### src/rtl/regfile_wb_arbiter_pkg.sv
// Shared constants and types for the register-file write-back path.
// Used by the arbiter top, its bus interface and the pending-write scoreboard.
package regfile_pkg;

  localparam int RF_DW    = 16;
  localparam int RF_AW    = 4;
  localparam int RF_DEPTH = 16;
  localparam logic [3:0] RF_ZERO_REG = 4'd0;

  typedef logic [3:0]  rf_addr_t;
  typedef logic [15:0] rf_data_t;

  // Which requester wins the next contended cycle under round-robin.
  typedef enum logic {
    RR_REQ0 = 1'b0,
    RR_REQ1 = 1'b1
  } rr_ptr_e;

endpackage

### src/rtl/regfile_wb_arbiter_if.sv
// Write-back bus between the requesters/decode stage (master) and the arbiter (slave).
interface regfile_wb_arbiter_if #(
  parameter int DW = 16,
  parameter int AW = 4
);

  logic              rsv_en;
  logic [AW-1:0]     rsv_addr;
  logic              req0_valid;
  logic [AW-1:0]     req0_addr;
  logic [DW-1:0]     req0_data;
  logic              req0_ready;
  logic              req1_valid;
  logic [AW-1:0]     req1_addr;
  logic [DW-1:0]     req1_data;
  logic              req1_ready;
  logic              wr_load;
  logic [AW-1:0]     wr_addr;
  logic [DW-1:0]     wr_data;
  logic [2**AW-1:0]  pending;

  modport master (
    output rsv_en, rsv_addr,
    output req0_valid, req0_addr, req0_data,
    output req1_valid, req1_addr, req1_data,
    input  req0_ready, req1_ready,
    input  wr_load, wr_addr, wr_data, pending
  );

  modport slave (
    input  rsv_en, rsv_addr,
    input  req0_valid, req0_addr, req0_data,
    input  req1_valid, req1_addr, req1_data,
    output req0_ready, req1_ready,
    output wr_load, wr_addr, wr_data, pending
  );

endinterface

### src/rtl/regfile_wb_arbiter_scoreboard.sv
// Pending-write scoreboard: one bit per register, set on reservation, cleared on commit.
module rf_scoreboard #(
  parameter int AW = 4
) (
  input  logic            clk,
  input  logic            rst_n,
  input  logic            set_en_i,
  input  logic [AW-1:0]   set_addr_i,
  input  logic            clr_en_i,
  input  logic [AW-1:0]   clr_addr_i,
  output logic [2**AW-1:0] pending_o
);

  localparam int DEPTH = 2**AW;

  logic [DEPTH-1:0] pending_q, pending_d;

  // Set is applied after clear so a fresh reservation survives a same-cycle commit.
  always_comb begin
    pending_d = pending_q;
    if (clr_en_i) pending_d[clr_addr_i] = 1'b0;
    if (set_en_i) pending_d[set_addr_i] = 1'b1;
    pending_d[0] = 1'b0;
  end

  always_ff @(posedge clk or negedge rst_n) begin
    if (!rst_n) pending_q <= '0;
    else        pending_q <= pending_d;
  end

  assign pending_o = pending_q;

endmodule

### src/rtl/regfile_wb_arbiter.sv
// Two-requester arbiter for the register-file write port with a registered write stage.
// Optional macro REGFILE_WB_STATS_EN adds a saturating contention counter output.
module regfile_wb_arbiter
  import regfile_pkg::*;
#(
  parameter int DW        = RF_DW,
  parameter int AW        = RF_AW,
  parameter int LOAD_PRIO = 0
) (
  input  logic                 clk,
  input  logic                 rst_n,
  regfile_wb_arbiter_if.slave  bus
`ifdef REGFILE_WB_STATS_EN
  ,
  output logic [15:0]          conflict_cnt
`endif
);

  rr_ptr_e       rr_q, rr_d;
  logic          grant0, grant1, both_valid, any_grant;
  logic [AW-1:0] grant_addr;
  logic [DW-1:0] grant_data;
  logic          wr_load_q;
  logic [AW-1:0] wr_addr_q;
  logic [DW-1:0] wr_data_q;

  // Round-robin pointer moves only when both requesters compete.
  always_comb begin
    both_valid = bus.req0_valid & bus.req1_valid;
    grant0     = 1'b0;
    grant1     = 1'b0;
    rr_d       = rr_q;
    if (LOAD_PRIO != 0) begin
      grant1 = bus.req1_valid;
      grant0 = bus.req0_valid & ~bus.req1_valid;
    end else if (both_valid) begin
      grant0 = (rr_q == RR_REQ0);
      grant1 = (rr_q == RR_REQ1);
      rr_d   = (rr_q == RR_REQ0) ? RR_REQ1 : RR_REQ0;
    end else begin
      grant0 = bus.req0_valid;
      grant1 = bus.req1_valid;
    end
  end

  assign any_grant  = grant0 | grant1;
  assign grant_addr = grant1 ? bus.req1_addr : bus.req0_addr;
  assign grant_data = grant1 ? bus.req1_data : bus.req0_data;

  // Writes to register 0 are accepted but never reach the register file.
  always_ff @(posedge clk or negedge rst_n) begin
    if (!rst_n) begin
      rr_q      <= RR_REQ0;
      wr_load_q <= 1'b0;
      wr_addr_q <= '0;
      wr_data_q <= '0;
    end else begin
      rr_q      <= rr_d;
      wr_load_q <= any_grant && (grant_addr != AW'(RF_ZERO_REG));
      if (any_grant) begin
        wr_addr_q <= grant_addr;
        wr_data_q <= grant_data;
      end
    end
  end

  rf_scoreboard #(.AW(AW)) u_scoreboard (
    .clk       (clk),
    .rst_n     (rst_n),
    .set_en_i  (bus.rsv_en),
    .set_addr_i(bus.rsv_addr),
    .clr_en_i  (any_grant),
    .clr_addr_i(grant_addr),
    .pending_o (bus.pending)
  );

  assign bus.req0_ready = grant0;
  assign bus.req1_ready = grant1;
  assign bus.wr_load    = wr_load_q;
  assign bus.wr_addr    = wr_addr_q;
  assign bus.wr_data    = wr_data_q;

`ifdef REGFILE_WB_STATS_EN
  logic [15:0] conflict_q;

  always_ff @(posedge clk or negedge rst_n) begin
    if (!rst_n)                                 conflict_q <= '0;
    else if (both_valid && conflict_q != 16'hFFFF) conflict_q <= conflict_q + 16'd1;
  end

  assign conflict_cnt = conflict_q;
`endif

endmodule

### src/flat_wrapper.sv
// flat-port wrapper written by rule: the top's interface ports become plain ports
module regfile_wb_arbiter_flat import regfile_pkg::*;
#(
  parameter int DW        = RF_DW,
  parameter int AW        = RF_AW,
  parameter int LOAD_PRIO = 0
)
  (clk, rst_n, bus_rsv_en, bus_rsv_addr, bus_req0_valid, bus_req0_addr, bus_req0_data, bus_req1_valid, bus_req1_addr, bus_req1_data, bus_req0_ready, bus_req1_ready, bus_wr_load, bus_wr_addr, bus_wr_data, bus_pending);
  regfile_wb_arbiter_if #(.DW(DW), .AW(AW)) bus_i ();
  input  logic clk;
  input  logic rst_n;
  input wire logic [$bits(bus_i.rsv_en)-1:0] bus_rsv_en;
  input wire logic [$bits(bus_i.rsv_addr)-1:0] bus_rsv_addr;
  input wire logic [$bits(bus_i.req0_valid)-1:0] bus_req0_valid;
  input wire logic [$bits(bus_i.req0_addr)-1:0] bus_req0_addr;
  input wire logic [$bits(bus_i.req0_data)-1:0] bus_req0_data;
  input wire logic [$bits(bus_i.req1_valid)-1:0] bus_req1_valid;
  input wire logic [$bits(bus_i.req1_addr)-1:0] bus_req1_addr;
  input wire logic [$bits(bus_i.req1_data)-1:0] bus_req1_data;
  output wire logic [$bits(bus_i.req0_ready)-1:0] bus_req0_ready;
  output wire logic [$bits(bus_i.req1_ready)-1:0] bus_req1_ready;
  output wire logic [$bits(bus_i.wr_load)-1:0] bus_wr_load;
  output wire logic [$bits(bus_i.wr_addr)-1:0] bus_wr_addr;
  output wire logic [$bits(bus_i.wr_data)-1:0] bus_wr_data;
  output wire logic [$bits(bus_i.pending)-1:0] bus_pending;
  assign bus_i.rsv_en = bus_rsv_en;
  assign bus_i.rsv_addr = bus_rsv_addr;
  assign bus_i.req0_valid = bus_req0_valid;
  assign bus_i.req0_addr = bus_req0_addr;
  assign bus_i.req0_data = bus_req0_data;
  assign bus_i.req1_valid = bus_req1_valid;
  assign bus_i.req1_addr = bus_req1_addr;
  assign bus_i.req1_data = bus_req1_data;
  assign bus_req0_ready = bus_i.req0_ready;
  assign bus_req1_ready = bus_i.req1_ready;
  assign bus_wr_load = bus_i.wr_load;
  assign bus_wr_addr = bus_i.wr_addr;
  assign bus_wr_data = bus_i.wr_data;
  assign bus_pending = bus_i.pending;
  regfile_wb_arbiter #(.DW(DW), .AW(AW), .LOAD_PRIO(LOAD_PRIO)) u_core (.clk(clk), .rst_n(rst_n), .bus(bus_i));
endmodule
### config.mk
export PLATFORM = ihp-sg13g2
export DESIGN_NAME = regfile_wb_arbiter_flat
export DESIGN_NICKNAME = d
export VERILOG_FILES = /design/src/rtl/regfile_wb_arbiter_pkg.sv /design/src/rtl/regfile_wb_arbiter_if.sv /design/src/rtl/regfile_wb_arbiter_scoreboard.sv /design/src/rtl/regfile_wb_arbiter.sv /design/src/flat_wrapper.sv
export SDC_FILE = /design/constraint.sdc
export NUM_CORES = 1
export LEC_CHECK = 0
export BUFFER_PORTS_ARGS = -buffer_cell sg13g2_buf_1
export CORE_MARGIN = 30
export CORE_UTILIZATION = 45
export CTS_CLUSTER_DIAMETER = 50
export DETAILED_ROUTE_END_ITERATION = 16
export PLACE_DENSITY = 0.7
export SYNTH_ARGS = -nofsm -noshare
export SYNTH_HDL_FRONTEND = slang
export SYNTH_SLANG_ARGS = --single-unit
### constraint.sdc
create_clock -name clk -period 1.4 [get_ports clk]
set_input_delay 0.07 -clock clk [delete_from_list [all_inputs] [get_ports clk]]
set_output_delay 0.07 -clock clk [all_outputs]
set_load 0.005 [all_outputs]
Word-level counts from Yosys, hierarchy flattened --
Cells that the tools add are included.
Word-level totals: logic and storage cells 30, bits in registers 37, output and inout port bits 39, input bits 49
Operators by class: bitwise gates (word level) 6, reductions and logical operators 4, mux-type cells 11, magnitude comparators 4
Operators with widths (number):
- 16-bit two-way mux | 3
- 16-bit AND | 1
- 16-bit inverter | 1
- 16-bit bitwise OR | 1
- 4-bit by 5-bit < comparator with 1-bit output, second input constant | 2
- 1-bit demux with 4-bit select | 2
- 4-bit by 1-bit greater-or-equal comparator with 1-bit output, second input constant | 2
- 1-bit two-way mux | 5
- 4-bit two-way mux | 1
- 4-bit nonzero test | 1
- 1-bit logical AND | 3
- 1-bit AND | 1
- 1-bit inverter | 1
- 1-bit bitwise OR | 1

Depth between registers and ports, before layout --
Gate-level depths: netlist (run 1).
word-level depth 12, depth in mapped cells 7, mapped depth without buffers 5

By module --
A second synthesis (run 1) with hierarchy kept.
Unflattened totals: cell total of the unflattened synthesis 223, area, all modules 3755.8 sq um
By module, submodules not included:
- regfile_wb_arbiter | sequential area each 1077.8 sq um, cells an instance 151, instances 1, area an instance 2509.3 sq um
- rf_scoreboard | sequential area each 734.8 sq um, cells an instance 72, instances 1, area an instance 1246.5 sq um

Least setup slack after synthesis (run 1) --
Ideal clock, no wire load.
path kind register to register, start register u_core.rr_q, end register u_core.u_scoreboard.pending_q[2], in the netlist u_core.u_scoreboard.pending_o[2], buffers on the path 1, period minus slack after synthesis 0.852 ns, setup time 0.127 ns, slack 0.548 ns, stages on the path, launching flop included 7, required time 1.273 ns, arrival time 0.725 ns, cell sequence dfrbpq_1 nand2b_2 buf_8 nand2_2 inv_4 mux2_1 o21ai_1
On the way: longest elaborated chain between the ends 11
RTL lines:
- start, declared | RTL line regfile_wb_arbiter.sv:19 | rr_ptr_e rr_q, rr_d;
- start signal, assigned | RTL line regfile_wb_arbiter.sv:58 | rr_q <= rr_d;
- 1-bit two-way mux | RTL line regfile_wb_arbiter.sv:36 | end else if (both_valid) begin
- 4-bit two-way mux | RTL line regfile_wb_arbiter.sv:47 | assign grant_addr = grant1 ? bus.req1_addr : bus.req0_addr;
- 4-bit by 5-bit < comparator with 1-bit output (not written as such) / 4-bit by 1-bit greater-or-equal comparator with 1-bit output (equally long branches) | RTL line regfile_wb_arbiter_scoreboard.sv:21 | if (clr_en_i) pending_d[clr_addr_i] = 1'b0;
- 1-bit logical AND (not written as such) | RTL line regfile_wb_arbiter_scoreboard.sv:21
- 1-bit two-way mux (not written as such) | RTL line regfile_wb_arbiter_scoreboard.sv:21
- 1-bit demux with 4-bit select | RTL line regfile_wb_arbiter_scoreboard.sv:21
- 16-bit inverter (no line)
- 16-bit AND (no line)
- 16-bit two-way mux (*) | RTL line regfile_wb_arbiter_scoreboard.sv:21
- 16-bit bitwise OR (no line)
- 16-bit two-way mux (*) | RTL line regfile_wb_arbiter_scoreboard.sv:22 | if (set_en_i) pending_d[set_addr_i] = 1'b1;
- net u_core.u_scoreboard.pending_d[2] | RTL line regfile_wb_arbiter_scoreboard.sv:16 | logic [DEPTH-1:0] pending_q, pending_d;
- end signal, assigned | RTL line regfile_wb_arbiter_scoreboard.sv:28 | else pending_q <= pending_d;
- end, declared | RTL line regfile_wb_arbiter_scoreboard.sv:16
The timed path passes the listed nets; every way through them passes the cells marked *. A chain may end at the register's enable or synchronous reset.

Worst setup path in the final report (run 1) --
start register u_core.rr_q, end output bus_req1_ready
On the way: longest elaborated chain between the ends 1
RTL lines:
- 1-bit two-way mux | RTL line regfile_wb_arbiter.sv:36
- end, declared | RTL line flat_wrapper.sv:21 | output wire logic [$bits(bus_i.req1_ready)-1:0] bus_req1_ready;
No other way between the ends.

==> results of run 1 <==
-- synth_stat cells (3+ instances only) --
master	number
and2_1	3
nor2_1	49
nand4_1	5
a21oi_1	13
buf_2	7
mux2_1	12
nor3_1	18
nand3b_1	6
o21ai_1	28
a221oi_1	10
dfrbpq_1	37
buf_1	6
nor2b_1	8
nand2_1	6
inv_1	24
nand2b_1	13
a21o_1	4
nand3_1	3
-- final timing paths --
kind	startpoint	endpoint	slack, ps	cells past startpoint
max in group asynchronous	rst_n	u_core.u_scoreboard.pending_o[10]	900	3
max	u_core.rr_q	bus_req1_ready	290	5
min reg2reg	u_core.bus.wr_addr[1]	u_core.bus.wr_addr[1]	310	2
min in group asynchronous	rst_n	u_core.bus.wr_data[13]	130	1
min	bus_req1_data[2]	u_core.bus.wr_data[2]	10	3
max reg2reg	u_core.rr_q	u_core.u_scoreboard.pending_o[2]	310	6
-- where the power goes --
group / total (mW) / internal (mW) / switching (mW)
logic: 0.579 / 0.257 / 0.323
registers: 1.68 / 1.61 / 0.0683
clock network: 0.486 / 0.242 / 0.244
total: 2.75 / 2.11 / 0.635
-- layout by cell type (no fill, tap or decap) --
| master | count |
|---|---|
| buf_2 | 2 |
| nand2_2 | 1 |
| buf_4 | 9 |
| o21ai_1 | 28 |
| nand4_1 | 5 |
| nor3_1 | 18 |
| tielo | 1 |
| nand2b_1 | 13 |
| and2_1 | 3 |
| nor2b_1 | 8 |
| mux2_1 | 12 |
| xnor2_1 | 1 |
| dfrbpq_1 | 37 |
| a221oi_1 | 10 |
| nand3_1 | 3 |
| and3_1 | 1 |
| buf_1 | 109 |
| inv_1 | 27 |
| nand2_1 | 6 |
| a21oi_1 | 13 |
| inv_4 | 1 |
| nand3b_1 | 6 |
| a22oi_1 | 2 |
| a21o_1 | 4 |
| nand2b_2 | 1 |
| nor2_1 | 49 |
| or2_1 | 1 |
-- cells by family after synthesis --
| kind of cell | count (synthesis) | synth area share, % |
|---|---|---|
| and+or+nand+nor | 115 | 25.02 |
| AOI/OAI and AO/OA | 57 | 14.98 |
| buffers and inverters | 41 | 7.880 |
| DFF | 37 | 46.04 |
| muxes | 12 | 5.530 |
| xor gates and xnor gates | 1 | 0.3687 |
| other | 1 | 0.1843 |
-- area by class of cell --
class                   count  share of cell area (%)
clock buffers               9                   2.765
clock inverters             3                  0.3456
inverters                  25                   2.995
multi-input cells         185                   38.25
flip-flops and latches     37                   38.36
tie cells                   1                  0.1536
repair buffers            111                   17.13
-- routing by layer --
layer   wire [um]  up-vias
Metal1          -     1132
Metal2       5475      943
Metal3       4474       34
Metal4        224        2
Metal5         15        -
-- worst max-delay path: cells and delay by family (launching register included) --
family | cells | cell delay (ps)
and+or+nand+nor | 2 | 270
buffers and inverters | 3 | 350
DFF | 1 | 200
-- flip-flops by register name, summed over array words and instances (netlist names) --
register	count
u_core.bus.wr_data	16
u_core.u_scoreboard.pending_o	15
u_core.bus.wr_addr	4
u_core.bus.wr_load	1
u_core.rr_q	1
-- per-stage QoR --
step | utilization (%) | setup slack, ps | instances | hold slack (ps) | total power [mW]
after floorplan | - | 548.0 | 264 | 167.0 | 2.036
after global placement | 54.19 | 326.8 | 359 | 242.6 | 2.271
after detailed placement | 54.19 | 311.7 | 359 | 244.7 | 2.285
after CTS | 55.93 | 257.9 | 371 | 0.5486 | 2.775
after global routing | 55.93 | 188.1 | 371 | 4.100 | 2.894
final | 55.93 | 286.0 | 371 | 11.48 | 2.745
==> out/qor.csv, run 1 <==
metric,value,unit
regArea,1813,um^2
area_delta_synth_final,20.00,%
htree_levels,3,
hp-class,input port to flop,
drive_above_1_share,3.774,%
cts_buffers,9,
required,1330,ps
coreArea,8448,um^2
clock_skew,3.917,ps
dieWidth,153.5,um
netlist_instances,264,
synth_cell_type_count,28,
endpoint_kind,output port,
antenna_cells,0,
fanout_violations,0,
tap_cells,0,
syn_area_per_cell,14.91,um^2
dr_total_vias,2111,
cts_root_buffer,buf_4,
drc,0,
wire_per_inst,27.46,um
cts.sinks,37,
clock_latency,230,ps
arrival,1040,ps
synth_fp_nets,313,
grt_use_metal2,15.08,%
synth-seq-cells,37,
fin_area,4725,um^2
report.final.hold_viol_count,0,
synth_area_leader_cell,dfrbpq_1,
routabilityCongestion,0.5533,
final_nets,419,
setup.worst_path.class,flop to output port,
cap_viol_max_count,0,
cp_slowest_cell,dfrbpq_1,
cts_max_path_buffers,2,
rsz0062_at_grt,false,
antenna_found_initial,0,
die_area,23570,um^2
rows,24,
path_common_cell,buf_1,
place_area,4578,um^2
slew_violations,0,
dieHeight,153.5,um
dp.final_hpwl,8533,um
yosys_warnings,1,
grt_max_degree,9,
period_share,79.57,%
dr.pass1.iters,4,
cp_max_fo,8,
grt_pass1_wl,15210,um
track_usage,5.893,%
initial_core_util,46.61,%
ctsHoldBuffers,0,
tightestPinTransition,230.6,ps
use_metal3,9.155,%
fin_crit,1114,ps
fin_tns_setup,0,ps
clkSlewWorstSetupHoldPaths,40,ps
yosysTopAreaCellShare,46.04,%
wl,10190,um
io_pins,88,
status,"finished, final reports clean",
yosysSeqAreaShare,46.04,%
cp-start-kind,flop,
gr-usage-metal4,0,%
p_leak,254.9,nW
critPathMaxStageDelay,200,ps
port_buffers,86,
path_cells,"nand2b_2, nand2_2, inv_4, buf_1, buf_1",
relSlewSlack,90.80,%
post-cts-setup-buffers,0,
setup_viol,0,
grt-busiest-layer,Metal2,
syn-cell-area,3937,um^2
fillers,476,
cts_tree,built,
grt_pass1_vias,2182,
drt_iter0_drc,105,
synth_area_leaders,"dfrbpq_1 46%, nor2_1 9.0%, o21ai_1 6.5%",
multi_input_area,1807,um^2
ant_nets,0,
postCtsResizedCells,0,
power_density,581.0,nW/um^2
vias_per_cell,5.690,
synthFlopType,dfrbpq_1,
max_freq,897.7,MHz
grt_overflow,0,
irDropWorstVdd,5525,uV
Power figures use the tool's default switching activity.
==> run 2, diff against run 1 <==
==> constraint.sdc (replaced) <==
create_clock -name clk -period 1.05 [get_ports clk]
set_input_delay 0.0525 -clock clk [delete_from_list [all_inputs] [get_ports clk]]
set_output_delay 0.0525 -clock clk [all_outputs]
set_load 0.005 [all_outputs]
==> run 2 against run 1 <==
  * Sequential share of layout area down 2.3 points
  * Clock skew up 1.1 ps
  * Final cell count up 5.9%
  * Critical path type is now flop to flop
  * Critical endpoint is now u_core.u_scoreboard.pending_o[13]
==> out/qor.csv, run 2 (synthesized netlist as in run 1, its figures left out) <==
metric,value,unit,change
relSlewSlack,91.61,%,was 90.80%
fanout_violations,0,,unchanged
cts_max_path_buffers,2,,unchanged
regArea,1814,um^2,was 1813 um^2
cp_num_buf_inv,2,,was 3
power_density,745.3,nW/um^2,was 581.0 nW/um^2
antenna_found_initial,0,,unchanged
slew_violations,0,,unchanged
die_area,23570,um^2,unchanged
hp-class,input port to flop,,unchanged
wl_metal3,4623,um,was 4474 um
cap_viol_max_count,0,,unchanged
cellInternalPower,2.875,mW,was 2.110 mW
required,1160,ps,was 1330 ps
clock_latency,230,ps,about the same
metal2Wirelength,5785,um,was 5475 um
fin_crit,978.8,ps,
drt_iter0_drc,151,,was 105
cp_slowest_cell,dfrbpq_2,,was dfrbpq_1
irDropWorstVdd,6429,uV,was 5525 uV
status,"finished, final reports clean",,unchanged
clkSlewWorstSetupHoldPaths,40,ps,about the same
htree_levels,3,,unchanged
clkPwrFrac,17.6,%,was 17.7%
area_delta_synth_final,27.93,%,was 20.00%
multi_input_area,1807,um^2,unchanged
dr_total_vias,2181,,was 2111
cp_max_fo,7,,was 8
drive_above_1_share,5.598,%,was 3.774%
setup_viol,0,,unchanged
cp-start-kind,flop,,unchanged
antenna_cells,0,,unchanged
endpoint_kind,flop,,was output port
cts.sinks,37,,unchanged
largest_register_ffs,16,,unchanged
routabilityCongestion,0.5524,,was 0.5533
port_buffers,86,,unchanged
dp_slack,-3.686,ps,was 311.7 ps
critPathMaxStageDelay,200,ps,about the same
io_pins,88,,unchanged
p_sw,0.8787,mW,was 0.6353 mW
cts_root_buffer,buf_4,,unchanged
dieWidth,153.5,um,unchanged
ant_nets,0,,unchanged
rows,24,,unchanged
dr.pass1.iters,4,,unchanged
period_share,93.22,%,
seqPwrFrac,60.0,%,was 61.2%
dp.final_hpwl,8652,um,was 8533 um
hold_ws,16.47,ps,was 11.48 ps
tap_cells,0,,unchanged
cts_tree,built,,unchanged
most-common-layout-cells,"111 x buf_1, 49 x nor2_1, 36 x dfrbpq_1, 28 x o21ai_1, 27 x inv_1",,"was 109 x buf_1, 49 x nor2_1, 37 x dfrbpq_1, 28 x o21ai_1, 27 x inv_1"
initial_core_util,46.61,%,unchanged
swShare,23.41,%,was 23.14%
setup.worst_path.class,flop to flop,,was flop to output port
grt_overflow,0,,unchanged
track_usage,5.947,%,was 5.893%
clock_skew,5.016,ps,was 3.917 ps
power.total,3.754,mW,was 2.745 mW
setup_ws,71.16,ps,was 286.0 ps
wl,10660,um,was 10190 um
share_comb_of_total_power,22.4,%,was 21.1%
fin_tns_setup,0,ps,unchanged
wire_per_inst,27.13,um,was 27.46 um
max_freq,1022,MHz,
p_leak,237.8,nW,was 254.9 nW
route.metal4.wl,251,um,was 224 um
fin_util,59.62,%,was 55.93%
fillers,477,,was 476
cpLargestDelayFamily,compound AO/OA/AOI/OAI gates,,was buffers and inverters
layout_commonest_cell,buf_1,,unchanged
report.final.hold_viol_count,0,,unchanged
arrival,1090,ps,was 1040 ps
final_nets,441,,was 419
dieHeight,153.5,um,unchanged
grt_pass1_vias,2190,,was 2182
vias_per_cell,5.550,,was 5.690
rsz0062_at_grt,false,,unchanged
tightestPinTransition,210.3,ps,was 230.6 ps
drc,0,,unchanged
coreArea,8448,um^2,unchanged
path_cells,"nand2b_2, a22oi_1, buf_1, buf_1, a21o_1, a21o_1",,"was nand2b_2, nand2_2, inv_4, buf_1, buf_1"
grt_pass1_wl,15370,um,was 15210 um
cts_buffers,9,,unchanged
grt_max_degree,9,,unchanged
[run 2: final cells by class]
class	count	share of cell area, %
clock buffers	9	2.594
inverters	25	2.810
clock inverters	3	0.3242
repair buffers	133	22.23
multi-input cells	185	35.88
tie cells	1	0.1441
flip-flops and latches	37	36.02
[run 2: layer usage]
layer / share of wire [%] / track usage, %
Metal3: 43 / 9.510
Metal5: 0.038 / 0
Metal4: 2.4 / 0.05720
Metal2: 54 / 14.81
[run 2: what timing repair did]
item / CTS / global route
hold buffers: 10 / 3
hold endpoints to repair: 9 / 3
endpoints found under the setup margin: 2 / 20
gates cloned: 0 / 0
pin swaps: 0 / 1
setup buffers: 2 / 4
resized for setup: 1 / 4
[run 2: final timing paths]
kind,to,startpoint,slack (ps),cells past startpoint
worst max-delay path,u_core.u_scoreboard.pending_o[13],u_core.rr_q,70,6
worst min register to register,u_core.rr_q,u_core.rr_q,310,1
min in group asynchronous,u_core.bus.wr_data[14],rst_n,140,1
worst min-delay path,u_core.bus.wr_data[13],bus_req1_data[13],20,3
worst max register to register,u_core.u_scoreboard.pending_o[13],u_core.rr_q,70,6
max in group asynchronous,u_core.u_scoreboard.pending_o[7],rst_n,620,3
[run 2: metrics by stage]
step                instance area, um^2  instances
floorplan                          3937        264
global placement                   4619        362
detailed placement                 4619        362
CTS                                4948        386
global route                       5037        393
finish                             5037        393
[run 2: tightest hold or removal path: cells and delay by family]
kind	cells	cell delay, ps
buffers and inverters	1	50
and+or+nand+nor	2	100
[run 2: power groups by stage]
| stage | clock (mW) | combinational (mW) | sequential (mW) |
|---|---|---|---|
| 2_1_floorplan | 0 | 0.462 | 2.25 |
| 3_3_place_gp | 0 | 0.779 | 2.26 |
| 3_5_place_dp | 0 | 0.800 | 2.26 |
| 4_1_cts | 0.673 | 0.829 | 2.25 |
| 5_1_grt | 0.736 | 0.938 | 2.27 |
| 6_report | 0.661 | 0.842 | 2.25 |
